`src/rtl/ofs_fim_axi_mmio_csr_bridge_if.sv`:
```
// AXI4 MMIO bus bundle between the MMIO fabric (master) and the CSR bridge (slave).
// Latency: none, wires only.
// Backpressure: standard AXI4 valid/ready on every channel.
// Ports: aw*/w*/ar* driven by master, b*/r* driven by slave; aw/ar lock/cache/prot/qos carried but unused.
interface ofs_fim_axi_mmio_csr_bridge_if #(
    parameter int ADDR_WIDTH = 21,
    parameter int DATA_WIDTH = 64,
    parameter int ID_WIDTH   = 10
);
    logic                    awvalid;
    logic                    awready;
    logic [ID_WIDTH-1:0]     awid;
    logic [ADDR_WIDTH-1:0]   awaddr;
    logic [7:0]              awlen;
    logic [2:0]              awsize;
    logic [1:0]              awburst;
    logic                    awlock;
    logic [3:0]              awcache;
    logic [2:0]              awprot;
    logic [3:0]              awqos;

    logic                    wvalid;
    logic                    wready;
    logic [DATA_WIDTH-1:0]   wdata;
    logic [DATA_WIDTH/8-1:0] wstrb;
    logic                    wlast;

    logic                    bvalid;
    logic                    bready;
    logic [ID_WIDTH-1:0]     bid;
    logic [1:0]              bresp;

    logic                    arvalid;
    logic                    arready;
    logic [ID_WIDTH-1:0]     arid;
    logic [ADDR_WIDTH-1:0]   araddr;
    logic [7:0]              arlen;
    logic [2:0]              arsize;
    logic [1:0]              arburst;
    logic                    arlock;
    logic [3:0]              arcache;
    logic [2:0]              arprot;
    logic [3:0]              arqos;

    logic                    rvalid;
    logic                    rready;
    logic [ID_WIDTH-1:0]     rid;
    logic [DATA_WIDTH-1:0]   rdata;
    logic [1:0]              rresp;
    logic                    rlast;

    modport master (
        output awvalid, awid, awaddr, awlen, awsize, awburst, awlock, awcache, awprot, awqos,
        input  awready,
        output wvalid, wdata, wstrb, wlast,
        input  wready,
        input  bvalid, bid, bresp,
        output bready,
        output arvalid, arid, araddr, arlen, arsize, arburst, arlock, arcache, arprot, arqos,
        input  arready,
        input  rvalid, rid, rdata, rresp, rlast,
        output rready
    );

    modport slave (
        input  awvalid, awid, awaddr, awlen, awsize, awburst, awlock, awcache, awprot, awqos,
        output awready,
        input  wvalid, wdata, wstrb, wlast,
        output wready,
        output bvalid, bid, bresp,
        input  bready,
        input  arvalid, arid, araddr, arlen, arsize, arburst, arlock, arcache, arprot, arqos,
        output arready,
        output rvalid, rid, rdata, rresp, rlast,
        input  rready
    );
endinterface

```
`src/rtl/ofs_fim_axi_mmio_csr_bridge.sv`:
```
// AXI4 MMIO slave -> single-beat CSR port; splits INCR/FIXED bursts, round-robin R/W, SLVERR on bad bursts.
// Latency: csr_wr one cycle after each W beat; csr_rd one cycle after grant/R beat; one transaction in flight.
// Backpressure: ready only in IDLE (aw/ar) and WR_DATA (w); B/R held until bready/rready.
// Ports: clk, rst (sync, active-high); axi (slave modport of ofs_fim_axi_mmio_csr_bridge_if);
//        csr_wr/csr_rd/csr_addr/csr_wdata/csr_wstrb out, csr_rd_valid/csr_rdata in.
// Optional: define OFS_AXI_MMIO_CSR_RD_TIMEOUT_EN to time out CSR reads after RD_TIMEOUT cycles.
module ofs_fim_axi_mmio_csr_bridge #(
    parameter int ADDR_WIDTH = 21,
    parameter int DATA_WIDTH = 64,
    parameter int ID_WIDTH   = 10,
    parameter int RD_TIMEOUT = 256
) (
    input  logic                      clk,
    input  logic                      rst,
    ofs_fim_axi_mmio_csr_bridge_if.slave axi,
    output logic                      csr_wr,
    output logic                      csr_rd,
    output logic [ADDR_WIDTH-1:0]     csr_addr,
    output logic [DATA_WIDTH-1:0]     csr_wdata,
    output logic [DATA_WIDTH/8-1:0]   csr_wstrb,
    input  logic                      csr_rd_valid,
    input  logic [DATA_WIDTH-1:0]     csr_rdata
);
    localparam int         STRB_W      = DATA_WIDTH / 8;
    localparam int         LSB         = $clog2(STRB_W);
    localparam logic [1:0] BURST_FIXED = 2'b00;
    localparam logic [1:0] BURST_INCR  = 2'b01;
    localparam logic [1:0] RESP_OKAY   = 2'b00;
    localparam logic [1:0] RESP_SLVERR = 2'b10;

    typedef enum logic [2:0] {IDLE, WR_DATA, WR_RESP, RD_REQ, RD_WAIT, RD_DATA} state_t;

    state_t                  state;
    state_t                  state_nxt;

    logic                    prio_rd;     // 0: write wins a simultaneous aw/ar request
    logic [ID_WIDTH-1:0]     id_q;
    logic [ADDR_WIDTH-1:0]   addr_q;
    logic [7:0]              len_q;
    logic [7:0]              cnt_q;
    logic [2:0]              size_q;
    logic [1:0]              burst_q;
    logic                    err_q;       // whole-burst error
    logic                    beat_err_q;  // current read beat timed out
    logic [DATA_WIDTH-1:0]   rdata_q;
    logic                    wr_pend_q;
    logic [ADDR_WIDTH-1:0]   wr_addr_q;
    logic [DATA_WIDTH-1:0]   wdata_q;
    logic [STRB_W-1:0]       wstrb_q;

    logic                    aw_grant;
    logic                    ar_grant;
    logic                    last_beat;
    logic                    tmo_hit;
    logic [ADDR_WIDTH-1:0]   addr_aligned;
    logic [ADDR_WIDTH-1:0]   addr_next;

    // Bursts the CSR port cannot express: WRAP, reserved, or beats wider than the bus.
    function automatic logic burst_err(input logic [1:0] burst, input logic [2:0] size);
        return ((burst != BURST_FIXED) && (burst != BURST_INCR)) || (int'(size) > LSB);
    endfunction

    assign last_beat    = (cnt_q == len_q);
    assign addr_aligned = {addr_q[ADDR_WIDTH-1:LSB], {LSB{1'b0}}};
    assign addr_next    = (burst_q == BURST_INCR) ? addr_q + (ADDR_WIDTH'(1) << size_q) : addr_q;

`ifdef OFS_AXI_MMIO_CSR_RD_TIMEOUT_EN
    localparam int TMO_W = $clog2(RD_TIMEOUT);
    logic [TMO_W-1:0] tmo_q;

    // tmo_q counts cycles since csr_rd, so a hit at RD_TIMEOUT-1 puts rvalid RD_TIMEOUT cycles after it.
    assign tmo_hit = (tmo_q == TMO_W'(RD_TIMEOUT - 1));

    always_ff @(posedge clk) begin
        if (rst) begin
            tmo_q <= '0;
        end else if (state == RD_REQ) begin
            tmo_q <= TMO_W'(1);
        end else if (state == RD_WAIT) begin
            tmo_q <= tmo_q + TMO_W'(1);
        end
    end
`else
    localparam int unused_rd_timeout = RD_TIMEOUT;
    assign tmo_hit = 1'b0;
`endif

    always_ff @(posedge clk) begin
        if (rst) begin
            state <= IDLE;
        end else begin
            state <= state_nxt;
        end
    end

    always_comb begin
        state_nxt   = state;
        aw_grant    = 1'b0;
        ar_grant    = 1'b0;
        axi.wready  = 1'b0;
        axi.bvalid  = 1'b0;
        axi.rvalid  = 1'b0;
        csr_rd      = 1'b0;
        case (state)
            IDLE: begin
                aw_grant = axi.awvalid & (~axi.arvalid | ~prio_rd);
                ar_grant = axi.arvalid & (~axi.awvalid |  prio_rd);
                if (aw_grant) begin
                    state_nxt = WR_DATA;
                end else if (ar_grant) begin
                    state_nxt = RD_REQ;
                end
            end
            WR_DATA: begin
                axi.wready = 1'b1;
                if (axi.wvalid && last_beat) begin
                    state_nxt = WR_RESP;
                end
            end
            WR_RESP: begin
                axi.bvalid = 1'b1;
                if (axi.bready) begin
                    state_nxt = IDLE;
                end
            end
            RD_REQ: begin
                csr_rd    = ~err_q;
                state_nxt = err_q ? RD_DATA : RD_WAIT;
            end
            RD_WAIT: begin
                if (csr_rd_valid || tmo_hit) begin
                    state_nxt = RD_DATA;
                end
            end
            RD_DATA: begin
                axi.rvalid = 1'b1;
                if (axi.rready) begin
                    state_nxt = last_beat ? IDLE : RD_REQ;
                end
            end
            default: state_nxt = IDLE;
        endcase
    end

    assign axi.awready = aw_grant;
    assign axi.arready = ar_grant;
    assign axi.bid     = id_q;
    assign axi.bresp   = ((state == WR_RESP) && err_q) ? RESP_SLVERR : RESP_OKAY;
    assign axi.rid     = id_q;
    assign axi.rdata   = rdata_q;
    assign axi.rresp   = ((state == RD_DATA) && (err_q || beat_err_q)) ? RESP_SLVERR : RESP_OKAY;
    assign axi.rlast   = (state == RD_DATA) && last_beat;

    // Write beats are registered, so csr_addr shows the captured beat address while csr_wr is up.
    assign csr_wr    = wr_pend_q & ~err_q;
    assign csr_addr  = wr_pend_q ? wr_addr_q : addr_aligned;
    assign csr_wdata = wdata_q;
    assign csr_wstrb = wstrb_q;

    always_ff @(posedge clk) begin
        if (rst) begin
            prio_rd    <= 1'b0;
            id_q       <= '0;
            addr_q     <= '0;
            len_q      <= '0;
            cnt_q      <= '0;
            size_q     <= '0;
            burst_q    <= '0;
            err_q      <= 1'b0;
            beat_err_q <= 1'b0;
            rdata_q    <= '0;
            wr_pend_q  <= 1'b0;
            wr_addr_q  <= '0;
            wdata_q    <= '0;
            wstrb_q    <= '0;
        end else begin
            wr_pend_q <= 1'b0;

            if (aw_grant) begin
                id_q       <= axi.awid;
                addr_q     <= axi.awaddr;
                len_q      <= axi.awlen;
                size_q     <= axi.awsize;
                burst_q    <= axi.awburst;
                cnt_q      <= '0;
                err_q      <= burst_err(axi.awburst, axi.awsize);
                beat_err_q <= 1'b0;
                prio_rd    <= 1'b1;
            end else if (ar_grant) begin
                id_q       <= axi.arid;
                addr_q     <= axi.araddr;
                len_q      <= axi.arlen;
                size_q     <= axi.arsize;
                burst_q    <= axi.arburst;
                cnt_q      <= '0;
                err_q      <= burst_err(axi.arburst, axi.arsize);
                beat_err_q <= 1'b0;
                prio_rd    <= 1'b0;
            end

            if ((state == WR_DATA) && axi.wvalid) begin
                wr_pend_q <= 1'b1;
                wr_addr_q <= addr_aligned;
                wdata_q   <= axi.wdata;
                wstrb_q   <= axi.wstrb;
                if (axi.wlast != last_beat) begin
                    err_q <= 1'b1;
                end
                if (!last_beat) begin
                    cnt_q  <= cnt_q + 8'd1;
                    addr_q <= addr_next;
                end
            end

            if ((state == RD_REQ) && err_q) begin
                rdata_q    <= '0;
                beat_err_q <= 1'b0;
            end

            // A response arriving on the timeout cycle still wins.
            if (state == RD_WAIT) begin
                if (csr_rd_valid) begin
                    rdata_q    <= csr_rdata;
                    beat_err_q <= 1'b0;
                end else if (tmo_hit) begin
                    rdata_q    <= '0;
                    beat_err_q <= 1'b1;
                end
            end

            if ((state == RD_DATA) && axi.rready && !last_beat) begin
                cnt_q  <= cnt_q + 8'd1;
                addr_q <= addr_next;
            end
        end
    end

    logic unused_ok;
    assign unused_ok = ^{axi.awlock, axi.awcache, axi.awprot, axi.awqos,
                         axi.arlock, axi.arcache, axi.arprot, axi.arqos};
endmodule

```
`src/flat_wrapper.sv`:
```
// flat-port wrapper written by rule: the top's interface ports become plain ports
module ofs_fim_axi_mmio_csr_bridge_flat 
#(
    parameter int ADDR_WIDTH = 21,
    parameter int DATA_WIDTH = 64,
    parameter int ID_WIDTH   = 10,
    parameter int RD_TIMEOUT = 256
)
  (clk, rst, csr_wr, csr_rd, csr_addr, csr_wdata, csr_wstrb, csr_rd_valid, csr_rdata, axi_awvalid, axi_awid, axi_awaddr, axi_awlen, axi_awsize, axi_awburst, axi_awlock, axi_awcache, axi_awprot, axi_awqos, axi_awready, axi_wvalid, axi_wdata, axi_wstrb, axi_wlast, axi_wready, axi_bvalid, axi_bid, axi_bresp, axi_bready, axi_arvalid, axi_arid, axi_araddr, axi_arlen, axi_arsize, axi_arburst, axi_arlock, axi_arcache, axi_arprot, axi_arqos, axi_arready, axi_rvalid, axi_rid, axi_rdata, axi_rresp, axi_rlast, axi_rready);
  ofs_fim_axi_mmio_csr_bridge_if #(.ADDR_WIDTH(ADDR_WIDTH), .DATA_WIDTH(DATA_WIDTH), .ID_WIDTH(ID_WIDTH)) axi_i ();
  input  logic clk;
  input  logic rst;
  output logic csr_wr;
  output logic csr_rd;
  output logic [ADDR_WIDTH-1:0] csr_addr;
  output logic [DATA_WIDTH-1:0] csr_wdata;
  output logic [DATA_WIDTH/8-1:0] csr_wstrb;
  input  logic csr_rd_valid;
  input  logic [DATA_WIDTH-1:0] csr_rdata;
  input wire logic [$bits(axi_i.awvalid)-1:0] axi_awvalid;
  input wire logic [$bits(axi_i.awid)-1:0] axi_awid;
  input wire logic [$bits(axi_i.awaddr)-1:0] axi_awaddr;
  input wire logic [$bits(axi_i.awlen)-1:0] axi_awlen;
  input wire logic [$bits(axi_i.awsize)-1:0] axi_awsize;
  input wire logic [$bits(axi_i.awburst)-1:0] axi_awburst;
  input wire logic [$bits(axi_i.awlock)-1:0] axi_awlock;
  input wire logic [$bits(axi_i.awcache)-1:0] axi_awcache;
  input wire logic [$bits(axi_i.awprot)-1:0] axi_awprot;
  input wire logic [$bits(axi_i.awqos)-1:0] axi_awqos;
  output wire logic [$bits(axi_i.awready)-1:0] axi_awready;
  input wire logic [$bits(axi_i.wvalid)-1:0] axi_wvalid;
  input wire logic [$bits(axi_i.wdata)-1:0] axi_wdata;
  input wire logic [$bits(axi_i.wstrb)-1:0] axi_wstrb;
  input wire logic [$bits(axi_i.wlast)-1:0] axi_wlast;
  output wire logic [$bits(axi_i.wready)-1:0] axi_wready;
  output wire logic [$bits(axi_i.bvalid)-1:0] axi_bvalid;
  output wire logic [$bits(axi_i.bid)-1:0] axi_bid;
  output wire logic [$bits(axi_i.bresp)-1:0] axi_bresp;
  input wire logic [$bits(axi_i.bready)-1:0] axi_bready;
  input wire logic [$bits(axi_i.arvalid)-1:0] axi_arvalid;
  input wire logic [$bits(axi_i.arid)-1:0] axi_arid;
  input wire logic [$bits(axi_i.araddr)-1:0] axi_araddr;
  input wire logic [$bits(axi_i.arlen)-1:0] axi_arlen;
  input wire logic [$bits(axi_i.arsize)-1:0] axi_arsize;
  input wire logic [$bits(axi_i.arburst)-1:0] axi_arburst;
  input wire logic [$bits(axi_i.arlock)-1:0] axi_arlock;
  input wire logic [$bits(axi_i.arcache)-1:0] axi_arcache;
  input wire logic [$bits(axi_i.arprot)-1:0] axi_arprot;
  input wire logic [$bits(axi_i.arqos)-1:0] axi_arqos;
  output wire logic [$bits(axi_i.arready)-1:0] axi_arready;
  output wire logic [$bits(axi_i.rvalid)-1:0] axi_rvalid;
  output wire logic [$bits(axi_i.rid)-1:0] axi_rid;
  output wire logic [$bits(axi_i.rdata)-1:0] axi_rdata;
  output wire logic [$bits(axi_i.rresp)-1:0] axi_rresp;
  output wire logic [$bits(axi_i.rlast)-1:0] axi_rlast;
  input wire logic [$bits(axi_i.rready)-1:0] axi_rready;
  assign axi_i.awvalid = axi_awvalid;
  assign axi_i.awid = axi_awid;
  assign axi_i.awaddr = axi_awaddr;
  assign axi_i.awlen = axi_awlen;
  assign axi_i.awsize = axi_awsize;
  assign axi_i.awburst = axi_awburst;
  assign axi_i.awlock = axi_awlock;
  assign axi_i.awcache = axi_awcache;
  assign axi_i.awprot = axi_awprot;
  assign axi_i.awqos = axi_awqos;
  assign axi_awready = axi_i.awready;
  assign axi_i.wvalid = axi_wvalid;
  assign axi_i.wdata = axi_wdata;
  assign axi_i.wstrb = axi_wstrb;
  assign axi_i.wlast = axi_wlast;
  assign axi_wready = axi_i.wready;
  assign axi_bvalid = axi_i.bvalid;
  assign axi_bid = axi_i.bid;
  assign axi_bresp = axi_i.bresp;
  assign axi_i.bready = axi_bready;
  assign axi_i.arvalid = axi_arvalid;
  assign axi_i.arid = axi_arid;
  assign axi_i.araddr = axi_araddr;
  assign axi_i.arlen = axi_arlen;
  assign axi_i.arsize = axi_arsize;
  assign axi_i.arburst = axi_arburst;
  assign axi_i.arlock = axi_arlock;
  assign axi_i.arcache = axi_arcache;
  assign axi_i.arprot = axi_arprot;
  assign axi_i.arqos = axi_arqos;
  assign axi_arready = axi_i.arready;
  assign axi_rvalid = axi_i.rvalid;
  assign axi_rid = axi_i.rid;
  assign axi_rdata = axi_i.rdata;
  assign axi_rresp = axi_i.rresp;
  assign axi_rlast = axi_i.rlast;
  assign axi_i.rready = axi_rready;
  ofs_fim_axi_mmio_csr_bridge #(.ADDR_WIDTH(ADDR_WIDTH), .DATA_WIDTH(DATA_WIDTH), .ID_WIDTH(ID_WIDTH), .RD_TIMEOUT(RD_TIMEOUT)) u_core (.clk(clk), .rst(rst), .axi(axi_i), .csr_wr(csr_wr), .csr_rd(csr_rd), .csr_addr(csr_addr), .csr_wdata(csr_wdata), .csr_wstrb(csr_wstrb), .csr_rd_valid(csr_rd_valid), .csr_rdata(csr_rdata));
endmodule
```
`config.mk`:
```
export PLATFORM = ihp-sg13g2
export DESIGN_NAME = ofs_fim_axi_mmio_csr_bridge_flat
export DESIGN_NICKNAME = d
export VERILOG_FILES = /design/src/rtl/ofs_fim_axi_mmio_csr_bridge_if.sv /design/src/rtl/ofs_fim_axi_mmio_csr_bridge.sv /design/src/flat_wrapper.sv
export SDC_FILE = /design/constraint.sdc
export NUM_CORES = 1
export LEC_CHECK = 0
export BUFFER_PORTS_ARGS = -buffer_cell sg13g2_buf_2
export CORE_MARGIN = 25
export CORE_UTILIZATION = 51
export DETAILED_ROUTE_END_ITERATION = 8
export PLACE_DENSITY = 0.83
export SLEW_MARGIN = 20
export SYNTH_ARGS = -nofsm -noshare
export SYNTH_HDL_FRONTEND = slang
export SYNTH_SLANG_ARGS = --single-unit
```
`constraint.sdc`:
```
create_clock -name clk -period 1.6 [get_ports clk]
set_input_delay 0 -clock clk [delete_from_list [all_inputs] [get_ports clk]]
set_output_delay 0 -clock clk [all_outputs]
set_load 0.005 [all_outputs]
```
==> run metrics, run 1 <==
Routed Antenna Nets=0; Worst Hold Class=input pin to flop; placed cell area=~0.024 sq mm; max_cap viols=0; Skew-Pair Late Insertion Delay=approximately 0.30 ns; clk buf depth=3; leakage dissipation=~0.73 uW; DR WL Metal4=about 6.5 mm; antenna violations before repair=0; layout cell share with drive strength beyond 1=between 20% and 30%; largest net degree at the start of global routing=9; Net Sw Frac=25.0%; RSZ-0062 raised after global routing=yes; Num CTS Buffers=32; routed vias/inst=around 6; final wirelength=68.0 mm; Mapped Area=about 0.019 sq mm; CP endpoint kind=flop; DR WL Metal3=between 20 and 30 mm; nets=2,301; r2r setup slk=-0.06 ns; Reg clk slew, reported paths=0.03 ns; htree depth=2; vias in the first global route=between 10,000 and 15,000; Seq pwr share=50.4%; Yosys reg bits=roughly 210; PortBufs=416; setup ws final=-0.0574 ns; FP Rows=50; Routed wire per std cell=roughly 33 um; Die W=243 um; # Taps=0; initial core utilization=between 50% and 60%; internal power=around 13,000 uW; I/O pins=446; max-fanout violation count=0; Seq/Total Area, Yosys=54.7%; slew margin rel.=around 80%; Die Y=243 um; Cell variety after synth=39; Routed Metal2 length=34.2 mm; Worst EP arrival=between 1.5 and 2 ns; Startpoint Class=flop; die area=around 0.059 sq mm; final cycle utilization of the critical path=104%; Layout fillers=~1,300; fin. max-slew vios=0; CP Class=flop to flop; Final Skew=roughly 0.012 ns; commonest non-fill, non-tap cell in the layout=buf_2; Root Driver=buf_8; run status=finished with violations; Comb pwr share=24.3%; final setup violation count=1; Max IR drop VDD=approximately 16 mV; GRT overflow=0; net load switching power=around 4300 uW; placed insts=1,804; violated checks=setup timing; minimum clock period=between 1.5 and 2 ns; DRT iter0 DRCs=1,455; data required time of the worst path=roughly 1.8 ns; Gate Count Post-Synth=1,146; CTS tree=done; worst slew pin tran=a little over 0.5 ns; Avg Inst Size Synth=16.7 sq um; ys flop type=dfrbpq_1; TritonRoute pass-1 iters=5; combined area of the multi-input logic cells=about 0.007 sq mm; first-pass GRT wire length=slightly below 100 mm; clock network fraction of design power=between 20% and 30%; commonest cells after routing, fill and taps aside=buf_2, nand2_1, dfrbpq_1, tiehi, dlygate4sd3_1; final hold viol count=0; drc violations=0; diode count=0; clock sinks=213; core footprint=between 0.03 and 0.04 sq mm; fmax=603 MHz; gr usage total=between 10% and 20%; Placer Congestion=approximately 0.64; Via Count=about 12,000; crit-path max FO=8; Post-Layout Inst Area=between 0.02 and 0.03 sq mm; register area=between 0.01 and 0.015 sq mm; Final Non-Filler Cells=between 2,000 and 2,500; YS warnings=1; DP Wirelength=approximately 42 mm; Area Growth Syn to Fin=52.6%; PwrDens=a little under 600 mW/mm^2
synthesized netlist by cell type, types with 5 or more instances:
library cell	number	share of area [%]
buf_2	13	0.62
xnor2_1	12	0.91
buf_8	10	1.2
dfrbpq_1	213	55
o21ai_1	32	1.5
nor3_1	46	2.2
nand2_1	223	8.5
and2_1	8	0.38
buf_4	21	1.6
inv_1	84	2.4
or2_1	5	0.24
nor3_2	5	0.43
a21o_1	9	0.60
mux2_1	41	3.9
and3_1	7	0.47
nor2_1	76	2.9
buf_1	65	2.5
a21oi_1	112	5.3
nor2b_1	9	0.43
nand2b_1	10	0.48
nand4_1	5	0.29
a22oi_1	89	5.1
nor4_1	6	0.34
a221oi_1	10	0.76
nand3_1	15	0.71
through the flow:
step / utilization [%] / setup slack, ns / total power (uW) / hold slack [ns] / TNS (ns)
2_1_floorplan: - / 0.304 / 10900 / 0.106 / 0
3_3_place_gp: 66.8 / 0.138 / 12200 / 0.171 / 0
3_5_place_dp: 66.8 / 0.0483 / 12400 / 0.175 / 0
4_1_cts: 79.7 / 0.0124 / 17000 / 0.00119 / 0
5_1_grt: 79.9 / -0.142 / 17900 / 0.00255 / -0.173
6_report: 79.9 / -0.0574 / 17300 / 0.0211 / -0.0574
power by group through the flow:
| stage | clock network [uW] | registers [uW] | logic [uW] |
|---|---|---|---|
| 4_1_cts | 4320 | 8680 | 3960 |
| 5_1_grt | 4570 | 8790 | 4570 |
| 3_5_place_dp | 0 | 8740 | 3610 |
| 2_1_floorplan | 0 | 8570 | 2370 |
| 6_report | 4390 | 8730 | 4200 |
| 3_3_place_gp | 0 | 8700 | 3520 |
worst paths after layout:
| path | startpoint | to | cells after the start |
|---|---|---|---|
| max | u_core.state[0] | u_core.len_q[5] | 7 |
| min | axi_awaddr[1] | u_core.addr_q[1] | 4 |
| max reg2reg | u_core.state[0] | u_core.len_q[5] | 7 |
| min reg2reg | u_core.beat_err_q | u_core.beat_err_q | 1 |
cells by family after synthesis:
family	synth area share, %
compound gates	13.5
xor+xnor	0.989
buf+inv	8.87
flops	54.7
mux	4.00
other cells	0.0760
simple gates	17.9
registers in the layout, summed over array words and instances (netlist names):
name and count:
u_core.axi.rdata 64, u_core.csr_wdata 64, u_core.addr_q 21, u_core.wr_addr_q 18, u_core.axi.bid 10, u_core.cnt_q 8, u_core.csr_wstrb 8, u_core.len_q 8
u_core.size_q 3, u_core.state 3, u_core.burst_q 2, u_core.beat_err_q 1, u_core.err_q 1, u_core.prio_rd 1, u_core.wr_pend_q 1
cell type report:
class                           count  area share [%]
Clock buffer                       34            4.85
Multi-Input combinational cell    734            23.9
Timing Repair Buffer              759            28.3
Sequential cell                   213            35.8
Tie cell                          218            5.43
Inverter                           86            1.63
critical path, stage by stage (launching register included):
cell	delay, ns
dfrbpq_1	0.25
nor3_2	0.15
and3_2	0.25
buf_1	0.13
mux2_1	0.19
nor2_1	0.11
nor3_1	0.06
dlygate4sd3_1	0.40
layer usage:
| layer | vias to the layer above | track usage, % | share of wire, % |
|---|---|---|---|
| Metal5 | - | 0 | 0.19 |
| Metal1 | 5582 | - | - |
| Metal4 | 19 | 2.19 | 9.5 |
| Metal3 | 831 | 20.5 | 40 |
| Metal2 | 5764 | 38.2 | 50 |
what timing repair did:
| item | in CTS | in global routing |
|---|---|---|
| endpoints found under the hold margin | 173 | 0 |
| gates resized for setup | 0 | 7 |
| setup buffers | 0 | 4 |
| endpoints found under the setup margin | 0 | 60 |
| hold buffers | 202 | 0 |
Note: power is estimated with default switching activity, not from simulation.
==> run 2: changes to the inputs <==
- ABC_CLOCK_PERIOD_IN_PS: not set -> 1600
- SKIP_LAST_GASP: not set -> 1
==> run metrics, run 2 (synthesis results as in run 1) <==
run status=finished with violations; violated checks=setup timing; fmax=approximately 600 MHz; max_cap viols=0; TritonRoute pass-1 iters=5; final setup violation count=5; CP endpoint=u_core.len_q[5]; # Taps=0; RR Endpoint=u_core.len_q[5]; Worst Hold Class=input pin to flop; DRT iter0 DRCs=~1,500; DR WL Metal4=around 6.5 mm; Root Driver=buf_8; Placer Congestion=roughly 0.64; routed vias/inst=5.99; beginning of the worst register-to-register path=u_core.state[0]; final wirelength=approximately 68 mm; Die W=243 um; clk buf depth=3; Skew-Pair Late Insertion Delay=~0.30 ns; r2r setup slk=-0.06 ns; Routed Metal2 length=~34 mm; max-fanout violation count=0; RSZ-0062 raised after global routing=yes; DR WL Metal3=between 20 and 30 mm; Routed wire per std cell=roughly 33 um; CP endpoint kind=flop; vias in the first global route=roughly 12,000; layout cell share with drive strength beyond 1=about a quarter; Routed Antenna Nets=0; minimum clock period=1.66 ns; FP Rows=50; Reg clk slew, reported paths=roughly 0.030 ns; GRT overflow=0; leakage dissipation=approximately 0.73 uW; combined area of the multi-input logic cells=0.00697 sq mm; initial core utilization=52.3%; clock sinks=approximately 210; CP Class=flop to flop; Post-Layout Inst Area=0.0291 sq mm; Final Skew=around 0.012 ns; Worst EP arrival=between 1.5 and 2 ns; placed cell area=0.0244 sq mm; diode count=0; PortBufs=about 420; Num CTS Buffers=32; fin. max-slew vios=0; first-pass GRT wire length=around 97 mm; register area=0.0104 sq mm; core footprint=around 0.036 sq mm; slew margin rel.=between 80% and 90%; drc violations=0; final hold viol count=0; final cycle utilization of the critical path=104%; cells on worst reg2reg path=7; DP Worst Slack=0.0483 ns; I/O pins=about 450; Max IR drop VDD=~17 mV; worst slew pin tran=around 0.50 ns; largest net degree at the start of global routing=9; Via Count=roughly 12,000; commonest non-fill, non-tap cell in the layout=buf_2; Startpoint Class=flop; Area Growth Syn to Fin=52.5%; DP Wirelength=42.4 mm; htree depth=2; Layout fillers=between 1,000 and 1,500; crit-path max FO=8; antenna violations before repair=0; PwrDens=about 590 mW/mm^2; gr usage total=14.7%; hold slack=approximately 0.021 ns; nets=2,301; Die Y=243 um; CP startpoint=u_core.state[0]; setup ws final=-0.0646 ns; data required time of the worst path=~1.8 ns; CTS tree=done; commonest cells after routing, fill and taps aside=buf_2, nand2_1, dfrbpq_1, tiehi, dlygate4sd3_1; die area=0.0593 sq mm
==> run 2: cell count changes in the layout (fill, tap and decap cells not counted) <==
cell / before / now
nor3_1: 44 / 45
nor3_2: 7 / 6
==> run 2: worst max-delay path, cell delays in order (launching register included) <==
cell           delay (ns)
dfrbpq_1             0.25
nor3_2               0.15
and3_2               0.26
buf_1                0.13
mux2_1               0.19
nor2_1               0.11
nor3_1               0.06
dlygate4sd3_1        0.40
==> run 2: layout make-up <==
cell class                      instances  area share [%]
Inverter                               86            1.63
Timing Repair Buffer                  759            28.3
Sequential cell                       213            35.8
Clock buffer                           34            4.85
Multi-Input combinational cell        734            23.9
Tie cell                              218            5.43
==> run 2: timing repair <==
action,4_1_cts,5_1_grt
endpoints found under the hold margin,173,0
setup buffers,0,4
hold buffers,202,0
endpoints found under the setup margin,0,60
resized for setup,0,6
==> run 2: per-layer routing <==
layer	up-vias	share of wire [%]	GRT usage, %
Metal1	5586	-	-
Metal2	5812	50	38.2
Metal3	828	40	20.5
Metal4	19	9.6	2.19
Metal5	-	0.14	0
==> run 2: worst min path at each step <==
stage	start	end	cells after the start	slack (ns)
floorplan	axi_wdata[0]	u_core.csr_wdata[0]	2	0.11
global placement	axi_wdata[10]	u_core.csr_wdata[10]	3	0.17
detailed placement	axi_wdata[11]	u_core.csr_wdata[11]	3	0.18
CTS	axi_awaddr[1]	u_core.addr_q[1]	4	0.001
global route	axi_awaddr[6]	u_core.addr_q[6]	4	0.003
finish	axi_awaddr[1]	u_core.addr_q[1]	4	0.02
==> run 2: through the flow <==
stage	util, %	total power [uW]	TNS [ns]	std cells
after detailed placement	66.8	12400	0	1804
after global placement	66.8	12200	0	1804
final	79.9	17300	-0.136	2044
after floorplan	-	10900	0	1362
after global routing	79.9	17900	-2.92	2044
after CTS	79.7	17000	0	2040
==> run 2: power breakdown <==
part | internal (uW) | switching [uW]
clock network | 2800 | 1590
logic | 1910 | 2300
registers | 8280 | 448
==> run 3: changes to the inputs <==
- BUFFER_PORTS_ARGS: -buffer_cell sg13g2_buf_2 -> not set
- CORE_UTILIZATION: 51 -> 62
- DONT_BUFFER_PORTS: not set -> 1
- PLACE_DENSITY: 0.83 -> 0.82
==> run metrics, run 3 (synthesis results as in run 1) <==
final core utilization=around 84%; DP Wirelength=between 30 and 40 mm; minimum clock period=1.78 ns; CP endpoint kind=flop; Root Driver=buf_8; DR WL Metal4=~7.5 mm; FP Rows=46; run status=finished with violations; Via Count=11,100; Startpoint Class=flop; # Taps=0; Worst EP arrival=approximately 1.9 ns; final hold viol count=4; data required time of the worst path=about 1.7 ns; initial core utilization=a little over three fifths; CP Class=flop to flop; max_cap viols=0; WHS Path Cells=3; clock sinks=between 200 and 250; vias in the first global route=roughly 10,000; PortBufs=0; Num CTS Buffers=32; DRT iter0 DRCs=around 1,200; core footprint=roughly 0.030 sq mm; fmax=562 MHz; DR WL Metal3=about 27 mm; placed insts=between 1,000 and 1,500; crit-path max FO=8; commonest non-fill, non-tap cell in the layout=dlygate4sd3_1; commonest cells after routing, fill and taps aside=dlygate4sd3_1, nand2_1, tiehi; slew margin rel.=between 80% and 90%; TritonRoute pass-1 iters=5; Top Metal Used=Metal5; Max IR drop VDD=between 10 and 15 mV; Die W=roughly 230 um; Routed wire per std cell=around 40 um; final cycle utilization of the critical path=111%; final wirelength=approximately 66 mm; cells on worst reg2reg path=9; setup ws final=-0.181 ns; I/O pins=between 400 and 500; Worst Hold Class=input pin to flop; Final Skew=~0.017 ns; GRT overflow=0; antenna violations before repair=0; hold slack=-0.0331 ns; max-fanout violation count=1; htree depth=2; Area Growth Syn to Fin=34.4%; leakage dissipation=0.544 uW; clk buf depth=3; Reg clk slew, reported paths=around 0.03 ns; PwrDens=660 mW/mm^2; nets=1,893; die area=about 0.051 sq mm; final setup violation count=19; drc violations=0; diode count=0; largest net degree at the start of global routing=152; Placer Congestion=~0.62; gr usage total=around 15%; fin. max-slew vios=0; Routed Metal2 length=between 30 and 40 mm; violated checks=hold timing, fanout limit, setup timing; routed vias/inst=6.81; worst slew pin tran=roughly 0.27 ns; Skew-Pair Late Insertion Delay=about 0.3 ns; layout cell share with drive strength beyond 1=around 5.8%; CTS tree=done; Final Non-Filler Cells=roughly 1,600; Routed Antenna Nets=0; first-pass GRT wire length=83.4 mm; Die Y=roughly 230 um
[run 3: cell count changes in the layout (fill, tap and decap cells not counted), sizes merged]
cell,delta
buf,-434
dlygate4sd3,+26
[run 3: cell type report]
type                            count  area [sq um]
Sequential cell                   213         10400
Multi-Input combinational cell    734          6990
Timing Repair Buffer              351          4760
Fill cell                         878          4720
Tie cell                          218          1580
Clock buffer                       34          1410
Inverter                           86           472
[run 3: layer usage]
layer | vias to the layer above | track usage [%]
Metal5 | - | 0
Metal2 | 5423 | 37.4
Metal3 | 941 | 21.7
Metal1 | 4747 | -
Metal4 | 30 | 0.858
[run 3: path summary, 6_finish.rpt]
path                       startpoint                   to  slack, ns
setup / recovery      u_core.cnt_q[6]     u_core.addr_q[5]      -0.18
hold / removal                    rst    u_core.addr_q[15]      -0.03
setup reg to reg      u_core.cnt_q[6]     u_core.addr_q[5]      -0.18
hold reg to reg   u_core.wr_addr_q[7]  u_core.wr_addr_q[7]       0.30
[run 3: power by group]
part / switching, uW / internal, uW
registers: 590 / 8280
clock network: 1620 / 2800
logic: 2130 / 1510
total: 4340 / 12600
[run 3: stage by stage]
stage	worst slack (ns)	total power (uW)	instance area, sq um	hold WS, ns	setup TNS, ns
2_1_floorplan	0.304	10900	20700	0.106	0
3_3_place_gp	0.173	11500	20300	0.108	0
3_5_place_dp	0.120	11600	20300	0.112	0
4_1_cts	0.00801	16200	24500	-0.188	0
5_1_grt	-0.268	17400	25700	-0.0321	-2.84
6_report	-0.181	16900	25700	-0.0331	-0.912
[run 3: what timing repair did]
action / CTS / global route
endpoints found under the hold margin: 212 / 133
hold buffers: 172 / 59
endpoints found under the setup margin: 0 / 89
setup buffers: 0 / 13
gates resized for setup: 0 / 30
[run 3: critical path, stage by stage (launching register included)]
cell      delay (ns)
dfrbpq_1        0.24
xnor2_1         0.16
nand4_1         0.23
buf_1           0.14
o21ai_1         0.10
buf_2           0.12
buf_1           0.17
nor2_2          0.12
and3_1          0.11
nor4_1          0.22
